[src/rtl/controller_link_tx.sv]
// ---------------------------------------------------------------------------
// controller_link_tx
//
// Controller-side serializer for the 2-wire controller link (chip_clk /
// chip_data). On an accepted send request it snapshots the button bitmap and
// the joystick X/Y bytes. It then shifts out a framed packet MSB first:
//     {HEADER, buttons, joystick_x, joystick_y [, checksum]}
// The link is source-clocked. The receiver samples chip_data on the rising
// edge of chip_clk, and chip_data only ever changes while chip_clk is low.
//
// Build option:
//   CTRL_TX_CHECKSUM_EN  when defined, a fifth byte is appended. It is the
//                        8-bit sum (buttons + jx + jy), with carries dropped.
//                        When undefined, the frame is 4 bytes long.
//
// Parameters:
//   CLK_DIV     clk_in cycles per half bit period (>=2)
//   GAP_CYCLES  idle cycles after the done pulse, before busy_out drops
//   HEADER      sync byte sent first in every frame
//
// Ports:
//   clk_in         system clock
//   rst_in         asynchronous active-high reset
//   send_in        frame request, sampled only while busy_out=0
//   buttons_in     button bitmap      (snapshotted on accept)
//   joystick_x_in  joystick X         (snapshotted on accept)
//   joystick_y_in  joystick Y         (snapshotted on accept)
//   chip_clk_out   link clock
//   chip_data_out  link data
//   busy_out       high from the cycle after accept until the end of the gap
//   done_out       one-cycle pulse after the last bit's high half completes
// ---------------------------------------------------------------------------
module controller_link_tx #(
    parameter int          CLK_DIV    = 4,
    parameter int          GAP_CYCLES = 64,
    parameter logic [7:0]  HEADER     = 8'hA5
) (
    input  logic       clk_in,
    input  logic       rst_in,
    input  logic       send_in,
    input  logic [7:0] buttons_in,
    input  logic [7:0] joystick_x_in,
    input  logic [7:0] joystick_y_in,
    output logic       chip_clk_out,
    output logic       chip_data_out,
    output logic       busy_out,
    output logic       done_out
);

`ifdef CTRL_TX_CHECKSUM_EN
    localparam int NBYTES = 5;
`else
    localparam int NBYTES = 4;
`endif
    localparam int NB     = 8 * NBYTES;
    localparam int DIV_W  = $clog2(CLK_DIV);
    localparam int GAP_W  = $clog2(GAP_CYCLES + 1);

    localparam logic [DIV_W-1:0] DIV_LAST = DIV_W'(CLK_DIV - 1);
    localparam logic [GAP_W-1:0] GAP_LAST = GAP_W'(GAP_CYCLES);
    localparam logic [5:0]       BIT_TOP  = 6'(NB - 1);

    typedef enum logic [1:0] {
        S_IDLE = 2'd0,
        S_LOW  = 2'd1,
        S_HIGH = 2'd2,
        S_GAP  = 2'd3
    } state_t;

    state_t            state_q, state_d;
    logic [NB-1:0]     shift_q, shift_d;
    logic [5:0]        bit_cnt_q, bit_cnt_d;
    logic [DIV_W-1:0]  div_q, div_d;
    logic [GAP_W-1:0]  gap_q, gap_d;
    logic              chip_clk_q, chip_clk_d;
    logic              chip_data_q, chip_data_d;
    logic              busy_q, busy_d;
    logic              done_q, done_d;

    // Frame assembled from the live inputs. It is only captured on the accept
    // cycle, so input changes during a frame never reach the wire.
    logic [NB-1:0]     frame_w;

`ifdef CTRL_TX_CHECKSUM_EN
    logic [7:0]        chk_w;
    assign chk_w   = buttons_in + joystick_x_in + joystick_y_in;
    assign frame_w = {HEADER, buttons_in, joystick_x_in, joystick_y_in, chk_w};
`else
    assign frame_w = {HEADER, buttons_in, joystick_x_in, joystick_y_in};
`endif

    // The divider wraps on its last count in both half-phases, so every
    // half period is exactly CLK_DIV cycles. There is no drift across bits.
    logic div_wrap_w;
    assign div_wrap_w = (div_q == DIV_LAST);

    // ------------------------------------------------------------------
    // State and datapath registers
    // ------------------------------------------------------------------
    always_ff @(posedge clk_in or posedge rst_in) begin
        if (rst_in) begin
            state_q     <= S_IDLE;
            shift_q     <= '0;
            bit_cnt_q   <= '0;
            div_q       <= '0;
            gap_q       <= '0;
            chip_clk_q  <= 1'b0;
            chip_data_q <= 1'b0;
            busy_q      <= 1'b0;
            done_q      <= 1'b0;
        end else begin
            state_q     <= state_d;
            shift_q     <= shift_d;
            bit_cnt_q   <= bit_cnt_d;
            div_q       <= div_d;
            gap_q       <= gap_d;
            chip_clk_q  <= chip_clk_d;
            chip_data_q <= chip_data_d;
            busy_q      <= busy_d;
            done_q      <= done_d;
        end
    end

    // ------------------------------------------------------------------
    // Next-state logic
    // ------------------------------------------------------------------
    always_comb begin
        state_d = state_q;
        unique case (state_q)
            S_IDLE: if (send_in)    state_d = S_LOW;
            S_LOW:  if (div_wrap_w) state_d = S_HIGH;
            S_HIGH: if (div_wrap_w) state_d = (bit_cnt_q == 6'd0) ? S_GAP : S_LOW;
            S_GAP:  if (gap_q == GAP_LAST) state_d = S_IDLE;
            default: state_d = S_IDLE;
        endcase
    end

    // ------------------------------------------------------------------
    // Output / datapath next values.
    // Outputs are registered: each value is computed here and appears on
    // the wire the cycle after the deciding edge.
    // ------------------------------------------------------------------
    always_comb begin
        shift_d     = shift_q;
        bit_cnt_d   = bit_cnt_q;
        div_d       = div_q;
        gap_d       = gap_q;
        chip_clk_d  = chip_clk_q;
        chip_data_d = chip_data_q;
        busy_d      = busy_q;
        done_d      = 1'b0;

        unique case (state_q)
            S_IDLE: begin
                chip_clk_d  = 1'b0;
                chip_data_d = 1'b0;
                busy_d      = 1'b0;
                if (send_in) begin
                    shift_d     = frame_w;
                    bit_cnt_d   = BIT_TOP;
                    div_d       = '0;
                    gap_d       = '0;
                    chip_data_d = frame_w[NB-1];
                    busy_d      = 1'b1;
                end
            end

            S_LOW: begin
                div_d = div_wrap_w ? '0 : div_q + 1'b1;
                if (div_wrap_w) begin
                    chip_clk_d = 1'b1;
                end
            end

            S_HIGH: begin
                div_d = div_wrap_w ? '0 : div_q + 1'b1;
                if (div_wrap_w) begin
                    // The clock falls on the same edge that the data moves.
                    // The receiver therefore never sees data change while
                    // chip_clk is high.
                    chip_clk_d = 1'b0;
                    if (bit_cnt_q != 6'd0) begin
                        shift_d     = shift_q << 1;
                        chip_data_d = shift_q[NB-2];
                        bit_cnt_d   = bit_cnt_q - 6'd1;
                    end else begin
                        chip_data_d = 1'b0;
                        done_d      = 1'b1;
                        gap_d       = '0;
                    end
                end
            end

            S_GAP: begin
                // The done-pulse cycle is followed by GAP_CYCLES idle
                // cycles. Only after those does busy drop.
                if (gap_q == GAP_LAST) begin
                    busy_d = 1'b0;
                    gap_d  = '0;
                end else begin
                    gap_d  = gap_q + 1'b1;
                end
            end

            default: begin
                chip_clk_d  = 1'b0;
                chip_data_d = 1'b0;
                busy_d      = 1'b0;
            end
        endcase
    end

    assign chip_clk_out  = chip_clk_q;
    assign chip_data_out = chip_data_q;
    assign busy_out      = busy_q;
    assign done_out      = done_q;

endmodule

[config.mk]
export PLATFORM = asap7
export DESIGN_NAME = controller_link_tx
export DESIGN_NICKNAME = d
export VERILOG_FILES = /design/src/rtl/controller_link_tx.sv
export SDC_FILE = /design/constraint.sdc
export NUM_CORES = 1
export LEC_CHECK = 0
export ABC_AREA = 1
export BUFFER_PORTS_ARGS = -buffer_cell BUFx3_ASAP7_75t_R
export CAP_MARGIN = 10
export CORE_UTILIZATION = 50
export CORNER = BC
export DETAILED_ROUTE_END_ITERATION = 10
export GPL_TIMING_DRIVEN = 0
export HOLD_SLACK_MARGIN = 8.0
export PLACE_DENSITY = 0.73
export SYNTH_ARGS = -nofsm -noshare
export SYNTH_HDL_FRONTEND = slang
export SYNTH_SLANG_ARGS = --single-unit
[constraint.sdc]
# times in ps, capacitances in fF
create_clock -name clk_in -period 160 [get_ports clk_in]
set_input_delay 32 -clock clk_in [delete_from_list [all_inputs] [get_ports clk_in]]
set_output_delay 32 -clock clk_in [all_outputs]
set_load 1 [all_outputs]
======== Word level (Yosys, flattened, before mapping) ========
Cells that the tools add are included.
storage, ports and cells
  flip-flop bits (word level) ............. 52
  output and inout port bits .............. 4
  logic and storage cells ................. 73
operators by class
  $add $sub $neg .......................... 3
  eq/ne operators ......................... 11
  mux-type cells .......................... 34
  reductions and logical operators ........ 16
operators with widths
  cell                   count
  $mux W31               3
  $pmux W31 S2           1
  $mux W7                4
  $pmux W7 S3            1
  $mux W6                3
  $mux W2                7
  $ne A2 B2 Y1 const B   6
  $pmux W6 S2            1
  $reduce_and A4 Y1      3
  $mux W1                9
  $pmux W2 S4            1
  $add A7 B1 Y7 const B  1
  $eq A7 B7 Y1 const B   1
  $eq A2 B2 Y1 const B   3
  $logic_not A6 Y1       1
  $reduce_and A2 Y1      3
  $reduce_bool A2 Y1     3
  $reduce_bool A3 Y1     2
  $reduce_bool A6 Y1     1
  $sub A6 B1 Y6 const B  1
  $pmux W1 S2            2
  $pmux W2 S2            1
  $pmux W1 S3            1
  $reduce_and A3 Y1      1
  4 further kinds        4

======== Longest topological paths before layout ========
Gate-level depths: netlist of run 1.
  depth in word-level cells ............... 4
  gate-level depth with buffers ........... 9

======== Worst setup path before layout of run 1 ========
Ideal clock, no wire load.
  path kind ............................... register to register
  from .................................... register bit_cnt_q[0]
  to ...................................... register bit_cnt_q[5]
  arrival time ............................ 165.3 ps
  required time ........................... 144.9 ps
  slack ................................... -20.4 ps
  stages on the path, launching flop included .. 7
  path buffers ............................ 1
  period minus slack after synthesis ...... 180.4 ps
  cells stage by stage .................... DFFASRHQNx1 NAND2x1 NOR2x1 NAND3x2 BUFx3 NAND2x1 OAI21x1
between the ends
  longest elaborated chain between the ends .. 4
  elaborated cells between the ends (all ways) .. 7
  those cells by class .................... 1 x add/sub; 1 x eq/ne; 3 x mux; 2 x reduce/logical
ends and longest elaborated chain
  what                    RTL line  RTL
  from (decl)             72        logic [5:0] bit_cnt_q, bit_cnt_d;
  from (signal assigned)  114       bit_cnt_q <= bit_cnt_d;
  $sub A6 B1 Y6           185       bit_cnt_d = bit_cnt_q - 6'd1;
  $mux W6                 182       if (bit_cnt_q != 6'd0) begin
  $mux W6                 177       if (div_wrap_w) begin
  $pmux W6 S2             153       unique case (state_q)
Several ways; a longest one is shown, not always the timed one. The select of a mux whose other input is x is not followed.
A chain may end at the register's enable or synchronous reset.

======== Worst setup path after layout of run 1 ========
  from .................................... register state_q[1]
  to ...................................... register bit_cnt_q[3]
between the ends
  longest elaborated chain between the ends .. 3
  elaborated cells between the ends (all ways) .. 8
  those cells by class .................... 4 x eq/ne; 1 x mux; 3 x reduce/logical
ends and longest elaborated chain
  what                                                                 RTL line  RTL
  from (decl)                                                          70        state_t state_q, state_d;
  from (signal assigned)                                               112       state_q <= state_d;
  $eq A2 B2 Y1 or $logic_not A2 Y1 (tied branches)                     153
  $ne A2 B2 Y1 (no source line) or $reduce_bool A2 Y1 (tied branches)  --
  $reduce_and A4 Y1 (no source line)                                   --
Several ways; a longest one is shown, not always the timed one.

==> results of run 1 <==
synthesized netlist by cell type, drive strengths merged:
cell	instances	area share
INV	58	0.049
DFFASRHQN	52	0.36
NAND2	122	0.20
OAI21	47	0.10
NOR3	4	0.014
NAND3	35	0.11
AOI211	1	0.0032
NOR2	30	0.051
TIEHI	1	0.00080
AO21	6	0.0096
OR3	1	0.0016
OA21	2	0.0037
XOR2	5	0.015
BUF	23	0.050
AOI21	15	0.032
AND2	2	0.0032
AND3	1	0.0016
power by group through the flow:
stage / Combinational, W / Clock [W] / Sequential (W)
2_1_floorplan: 0.00172 / 0 / 0.000852
3_3_place_gp: 0.00189 / 0 / 0.000863
3_5_place_dp: 0.00191 / 0 / 0.000864
4_1_cts: 0.00223 / 0.000266 / 0.000830
5_1_grt: 0.00244 / 0.000280 / 0.000837
6_report: 0.00234 / 0.000262 / 0.000827
area by class of cell:
class                           instances  area (um2)  area share
Buffer                                 23       3.718     0.05371
Clock buffer                            7      0.6707    0.009688
Clock inverter                          1     0.07290    0.001053
Inverter                               58       2.726     0.03939
Multi-Input combinational cell        271       29.87      0.4316
Sequential cell                        52       19.71      0.2848
Tap cell                               76       2.216     0.03201
Tie cell                               52       2.274     0.03286
Timing Repair Buffer                   75       7.961      0.1150
critical path: cells and delay by family (launching register included):
family                 cells  cell delay, ps
AO/OA/AOI/OAI              1              16
flip-flops                 1              47
AND/OR/NAND/NOR            4              57
buffers and inverters      2              43
through the flow:
stage / TNS (ps) / setup slack (ps)
CTS: -637.4 / -17.29
detailed placement: -965.5 / -24.56
finish: -752.2 / -21.59
global route: -938.4 / -23.97
floorplan: -345.2 / -11.13
global placement: -1137 / -23.75
registers in the layout, summed over array words and instances, names as in the netlist:
name and count:
shift_q 31, gap_q 7, bit_cnt_q 6, div_q 2
state_q 2, busy_out 1, chip_clk_out 1, chip_data_out 1
done_out 1
metal layers:
layer,GRT usage,up-vias,part of all wire
M2,0.1782,1972,0.37
M7,0,-,0
M5,0.01922,0,0.020
M3,0.1799,127,0.54
M1,-,1456,-
M6,0,0,0
M4,0.02068,20,0.064
cells by family after synthesis:
logic type,count (synthesis)
simple gates,195
compound gates,71
flops,52
xor+xnor,5
buf+inv,81
other cells,1
final timing paths:
check	start	end	slack [ps]	cells past startpoint
worst min register to register	gap_q[2]	gap_q[2]	45	1
worst max-delay path	state_q[1]	bit_cnt_q[3]	-22	7
min in group asynchronous	rst_in	shift_q[13]	18	4
worst min-delay path	joystick_y_in[0]	shift_q[0]	10	4
worst max register to register	state_q[1]	bit_cnt_q[3]	-22	7
max in group asynchronous	rst_in	bit_cnt_q[4]	50	7
repair_timing:
item	4_1_cts	5_1_grt
setup endpoints to repair	49	49
hold buffers	4	0
cloned	6	0
resized for setup	37	7
endpoints found under the hold margin	9	0
pin swaps	21	18
setup buffers	23	9
==> impl_metrics.toml, run 1 <==
[routing]
viasPerCell = 5.813
vias = 3575
wire_per_inst_um = 1.567
dr_wl_m4_um = 62
wl_m2_um = 361
finalWirelength_um = 964
drc = 0
detail_route.iter0.violations = 42
ant_nets = 0
dr.pass1.iters = 4
wl_m3_um = 521

[synth]
netlist_instances = 405
synth_xor_area_frac = 0.01467
synth_fa_ha_area_frac = 0
ys_seq_area_frac = 0.3605
yosys.area_share.simple = 0.3765
synth_area_um2 = 54.68
yosys_warnings = 1
ys_types = 28
synth_compound_area_frac = 0.1488
avgSynthCellArea_um2 = 0.1350
ys_ff_latch = 52
synth_comb_area_leader = "simple AND/OR/NAND/NOR gates"

[power]
pwr-share-clk = 0.076
total_power_w = 0.003429
powerDensity_mw_per_mm2 = 49530
max-vdd-ir-drop_uv = 21910
p_int_w = 0.001831
power_frac_seq = 0.241
comb_power_share = 0.682
p_leak_nw = 39.36
p_sw_w = 0.001598
switching_share = 0.4661

[sta]
finalSetupViolations = 48
timing.final.crit_share = 1.135
max_freq_mhz = 5507
slew_viol_final = 0
worst_slack_ps = -21.59
slew_headroom = 0.7913
final.min_clock_period_ps = 181.6
finalClockSkew_ps = 5.180
finalHoldViolCount = 0
worst-slew-pin-transition_ps = 66.79
rsz0062_at_grt = "true"
holdWs_ps = 10.47

[run_status]
status = "complete, but fails checks"
violations = "setup timing"

[clock_network]
cts_buffers = 5
cts_num_sinks = 52
path_clk_slew_ps = 34
htreeDepth = 2
root_buffer = "BUFx2"
cts_tree = "built"
cts_buffer_depth = 2
clk_latency_ps = 45

[final_layout]
final_common_cell = "NAND2x1"
final_area_um2 = 69.23
drive_gt1_frac = 0.2486
area_growth_pct = 26.61
final_core_util = 0.6474
fin_cells = 615
diodes = 0
fill_cells = 561
fin_nets = 565
final_cell_mix = "118 x NAND2x1, 56 x BUFx3, 53 x INVx1"

[die]
start_util = 0.5113
die_x_um = 12.46
die-height_um = 12.46
io_pins = 31
rows = 38
dieArea_um2 = 155.2
coreArea_um2 = 106.9

[global_route]
grt_pass1_vias = 3561
grt_start_max_net_pins = 19
grt_first_pass_wirelength_um = 1638
grt-ovfl-total = 0
track_usage = 0.08204

[worst_setup_path]
crit_required_ps = 191
cp.arrival_ps = 213
worstPathCellList = "BUFx6f -> NAND3x2 -> OAI21x1 -> BUFx6f -> NAND2x2 -> NOR2x1 -> NOR2x1"
path_max_fanout = 8
end_kind = "flip-flop"
slowest_delay_ps = 47
cp_slowest_cell = "DFFASRHQNx1"
cp-start-kind = "flip-flop"
path_class = "reg2reg"

[place]
placedCellCount = 565
io_buffers = 30
place_area_um2 = 62.77
hpwl_um = 657.3
routabilityCongestion = 0.5250

[hold_path]
holdCritPathClass = "in2reg"

[run]
cap_violations = 0
Power figures use the tool's default switching activity.
==> run 2: changes to the inputs <==
Settings changed: CTS_CLUSTER_SIZE from default to 12, SETUP_SLACK_MARGIN from default to 20.0.
==> impl_metrics.toml, run 2 (same netlist as run 1, synthesis figures left out) <==
[routing]
detail_route.iter0.violations = 68
ant_nets = 0
wl_m2_um = 391
vias = 3677
wire_per_inst_um = 1.627
viasPerCell = 5.893
finalWirelength_um = 1015
dr.pass1.iters = 3
wl_m3_um = 541
dr_wl_m4_um = 58
drc = 0

[worst_setup_path]
crit_top_cell = "BUFx6f"
path_max_fanout = 6
cp.arrival_ps = 209
crit_required_ps = 190
end_kind = "flip-flop"
path_class = "reg2reg"
slowest_delay_ps = 47
cp_top_family = "buffers and inverters"
worstPathCellList = "BUFx6f -> INVx6 -> NAND2x2 -> OAI21x1 -> BUFx6f -> BUFx12f -> NAND3x1 -> NAND2x1"
crit_buf_inv = 4
cp_slowest_cell = "DFFASRHQNx1"
cp-start-kind = "flip-flop"

[final_layout]
seq_area_um2 = 19.71
final_core_util = 0.6704
area_growth_pct = 31.12
max_flop_register = "shift_q"
fill_cells = 544
reg.largest.list = "shift_q: 31 flops, gap_q: 7 flops, bit_cnt_q: 6 flops"
final_cell_mix = "116 x NAND2x1, 60 x BUFx3, 52 x INVx1, 52 x DFFASRHQNx1, 52 x TIEHIx1"
largest_reg_flops = 31
drive_gt1_frac = 0.2755
multiInputGateArea_um2 = 30.57
diodes = 0
final_common_cell = "NAND2x1"
fin_nets = 575

[power]
powerDensity_mw_per_mm2 = 50920
max-vdd-ir-drop_uv = 21480
p_leak_nw = 42.41

[place]
routabilityCongestion = 0.5300
hpwl_um = 657.4
io_buffers = 30

[clock_network]
htreeDepth = 2
cts_buffers = 5
cts_tree = "built"
cts_buffer_depth = 2
root_buffer = "BUFx2"
path_clk_slew_ps = 34
clk_latency_ps = 43
cts_num_sinks = 52

[global_route]
track_usage = 0.08552
grt_start_max_net_pins = 20
grt-ovfl-total = 0
grt_pass1_vias = 3668
grt_first_pass_wirelength_um = 1703

[run_status]
violations = "setup timing"
status = "complete, but fails checks"

[die]
dieArea_um2 = 155.2
io_pins = 31
start_util = 0.5113
rows = 38
die-height_um = 12.46
die_x_um = 12.46
coreArea_um2 = 106.9

[sta]
timing.final.crit_share = 1.119
finalHoldViolCount = 0
slew_headroom = 0.6304
worst-slew-pin-transition_ps = 118.3
max_freq_mhz = 5586
worst_slack_ps = -19.01
rsz0062_at_grt = "true"
finalSetupViolations = 51
final.min_clock_period_ps = 179.0
slew_viol_final = 0
finalClockSkew_ps = 4.196
tns_ps = -782.4

[hold_path]
holdCritPathClass = "in2async"

[run]
cap_violations = 0
==> run 2: cell count changes in the layout (fill, tap and decap cells not counted), sizes merged <==
cell  previous run  this run
INV             59        58
BUF            105       115
==> run 2: metrics by stage <==
stage               instances  hold WS [ps]  setup WS, ps  instance area (um2)  power (W)
global placement          562         41.13        -24.26                62.21   0.002754
CTS                       619         9.985        -20.12                70.41   0.003543
floorplan                 456         36.65        -11.03                57.37   0.002578
global route              624         10.44        -24.18                71.69   0.003777
finish                    624         10.43        -19.01                71.69   0.003650
detailed placement        564         41.54        -24.19                62.74   0.002779
==> run 2: cell type report <==
cell class / instances / area share
Inverter: 58 / 0.03844
Tap cell: 76 / 0.03091
Multi-Input combinational cell: 271 / 0.4265
Buffer: 23 / 0.05471
Sequential cell: 52 / 0.2750
Clock buffer: 7 / 0.009965
Timing Repair Buffer: 85 / 0.1328
Tie cell: 52 / 0.03173
==> run 2: worst paths after layout <==
kind,startpoint,endpoint,slack [ps],cells past startpoint
worst max-delay path,state_q[1],shift_q[9],-19,8
worst min-delay path,rst_in,shift_q[3],10,2
worst max register to register,state_q[1],shift_q[9],-19,8
worst min register to register,gap_q[1],gap_q[1],42,1
max in group asynchronous,rst_in,shift_q[28],69,4
min in group clk_in,joystick_y_in[0],shift_q[0],12,4
==> run 2: power by group <==
part	internal [W]	total [W]	leakage, nW	switching, W
clock	0.0000993	0.000255	0.522	0.000155
sequential	0.000729	0.000831	5.85	0.000102
combinational	0.00115	0.00256	36.0	0.00141
total	0.00198	0.00365	42.4	0.00167
==> run 2: timing repair <==
item                                    CTS  global route
setup buffers                            38             3
hold buffers                              1             0
endpoints found under the setup margin   55            56
pin swaps                                20            19
cloned                                    9             2
gates resized for setup                  62            14
endpoints found under the hold margin     1             0
==> run 2: worst reg2reg max path, delay by kind of cell, from the launching register on <==
kind / cells / stage delay [ps]
compound gates: 1 / 22
buf+inv: 4 / 68
flops: 1 / 47
simple gates: 3 / 29
==> run 2: layer usage <==
metal / share of wire / vias to the layer above / GRT usage
M7: 0 / - / 0
M6: 0 / 0 / 0
M5: 0.024 / 0 / 0.02382
M4: 0.057 / 22 / 0.02094
M3: 0.53 / 123 / 0.1830
M2: 0.39 / 2061 / 0.1886
M1: - / 1471 / -
==> run 3: changes to the inputs <==
Settings changed: ABC_CLOCK_PERIOD_IN_PS from default to 160, PLACE_DENSITY 0.73 to 0.75.
==> impl_metrics.toml, run 3 (same netlist as run 1, synthesis figures left out) <==
[routing]
finalWirelength_um = 962
viasPerCell = 5.943
detail_route.iter0.violations = 51
wire_per_inst_um = 1.569
vias = 3643
ant_nets = 0
dr.pass1.iters = 3
drc = 0

[power]
max-vdd-ir-drop_uv = 18740
p_leak_nw = 40.00
powerDensity_mw_per_mm2 = 49680
p_int_w = 0.001852
pwr-share-clk = 0.073
total_power_w = 0.003462
comb_power_share = 0.687
power_frac_seq = 0.240
p_sw_w = 0.001610
switching_share = 0.4650

[worst_setup_path]
cp.arrival_ps = 210
end_kind = "flip-flop"
crit_required_ps = 189
cp-start-kind = "flip-flop"
path_max_fanout = 8
path_class = "reg2reg"

[clock_network]
cts_tree = "built"
cts_buffer_depth = 2
root_buffer = "BUFx2"
clk_latency_ps = 43
cts_num_sinks = 52
cts_buffers = 5
htreeDepth = 2
path_clk_slew_ps = 33

[die]
die-height_um = 12.46
dieArea_um2 = 155.2
die_x_um = 12.46
rows = 38
io_pins = 31
coreArea_um2 = 106.9
start_util = 0.5113

[global_route]
grt_pass1_vias = 3634
grt_first_pass_wirelength_um = 1654
m4_usage = 0.02016
grt-ovfl-total = 0
busiest_layer = "M3"
grt_start_max_net_pins = 21
gr-usage-m2 = 0.1771
grt_use_m3 = 0.1811
track_usage = 0.08170

[place]
placedCellCount = 565
hpwl_um = 672.3
routabilityCongestion = 0.5086
preCtsSetupSlack_ps = -24.36
io_buffers = 30
place_area_um2 = 62.88

[sta]
final.min_clock_period_ps = 181.3
rsz0062_at_grt = "true"
max_freq_mhz = 5517
finalClockSkew_ps = 4.077
worst_slack_ps = -21.27
worst-slew-pin-transition_ps = 57.21
slew_viol_final = 0
timing.final.crit_share = 1.133
slew_headroom = 0.8212
finalSetupViolations = 51
finalHoldViolCount = 0

[run]
cap_violations = 0

[final_layout]
fill_cells = 557
diodes = 0
final_cell_mix = "116 x NAND2x1, 54 x BUFx3, 53 x INVx1"
fin_cells = 613
max_flop_register = "shift_q"
area_growth_pct = 27.44
drive_gt1_frac = 0.2533
reg.largest.list = "shift_q: 31 flops, gap_q: 7 flops, bit_cnt_q: 6 flops"
final_common_cell = "NAND2x1"
largest_reg_flops = 31
fin_nets = 564
final_area_um2 = 69.68

[run_status]
status = "complete, but fails checks"
violations = "setup timing"

[hold_path]
holdCritPathClass = "in2reg"
[run 3: cell type report]
class	count	area, um2	area share
clock buffers	7	0.7144	0.01025
flip-flops and latches	52	19.71	0.2829
multi-input cells	271	30.33	0.4352
well taps	76	2.216	0.03181
repair buffers	74	7.640	0.1096
inverters	58	2.726	0.03913
plain buffers	23	4.068	0.05838
tie cells	52	2.274	0.03264
[run 3: layer usage]
metal	part of all wire	up-vias	wire length (um)
M3	0.54	144	519
M1	-	1450	-
M2	0.37	2032	358
M6	0	0	0
M4	0.068	17	65
M5	0.021	0	20
M7	0	-	0
[run 3: final timing paths]
check	to	cells after the start	slack, ps	from
max	shift_q[29]	7	-21	state_q[1]
min	shift_q[0]	4	13	joystick_y_in[0]
max reg2reg	shift_q[29]	7	-21	state_q[1]
min reg2reg	gap_q[1]	1	42	gap_q[1]
max in group asynchronous	shift_q[12]	7	50	rst_in
min in group asynchronous	shift_q[7]	4	18	rst_in
[run 3: power groups by stage]
stage	Sequential, W	Combinational, W	Clock [W]
finish	0.000832	0.00238	0.000251
global route	0.000844	0.00248	0.000267
CTS	0.000835	0.00230	0.000255
detailed placement	0.000864	0.00192	0
global placement	0.000862	0.00189	0
floorplan	0.000852	0.00173	0
[run 3: metrics by stage]
step | hold WS (ps) | utilization | TNS, ps
after global routing | 11.00 | 0.6516 | -1004
after floorplan | 36.65 | - | -345.9
final | 12.85 | 0.6516 | -802.6
after global placement | 40.94 | 0.5818 | -1029
after CTS | 11.57 | 0.6433 | -724.6
after detailed placement | 41.78 | 0.5881 | -912.9
[run 3: worst max-delay path, cell delays in order, from the launching register on]
cell,delay [ps]
DFFASRHQNx1,48
BUFx6f,20
NAND3x2,15
OAI21x1,16
BUFx6f,23
NAND2x2,21
NOR2x1,13
NOR2x1,8
[run 3: repair_timing]
item / in CTS / in global routing
pin swaps: 19 / 9
endpoints found under the hold margin: 9 / 0
hold buffers: 4 / 0
setup endpoints to repair: 55 / 56
cloned: 6 / 0
gates resized for setup: 42 / 7
setup buffers: 25 / 6
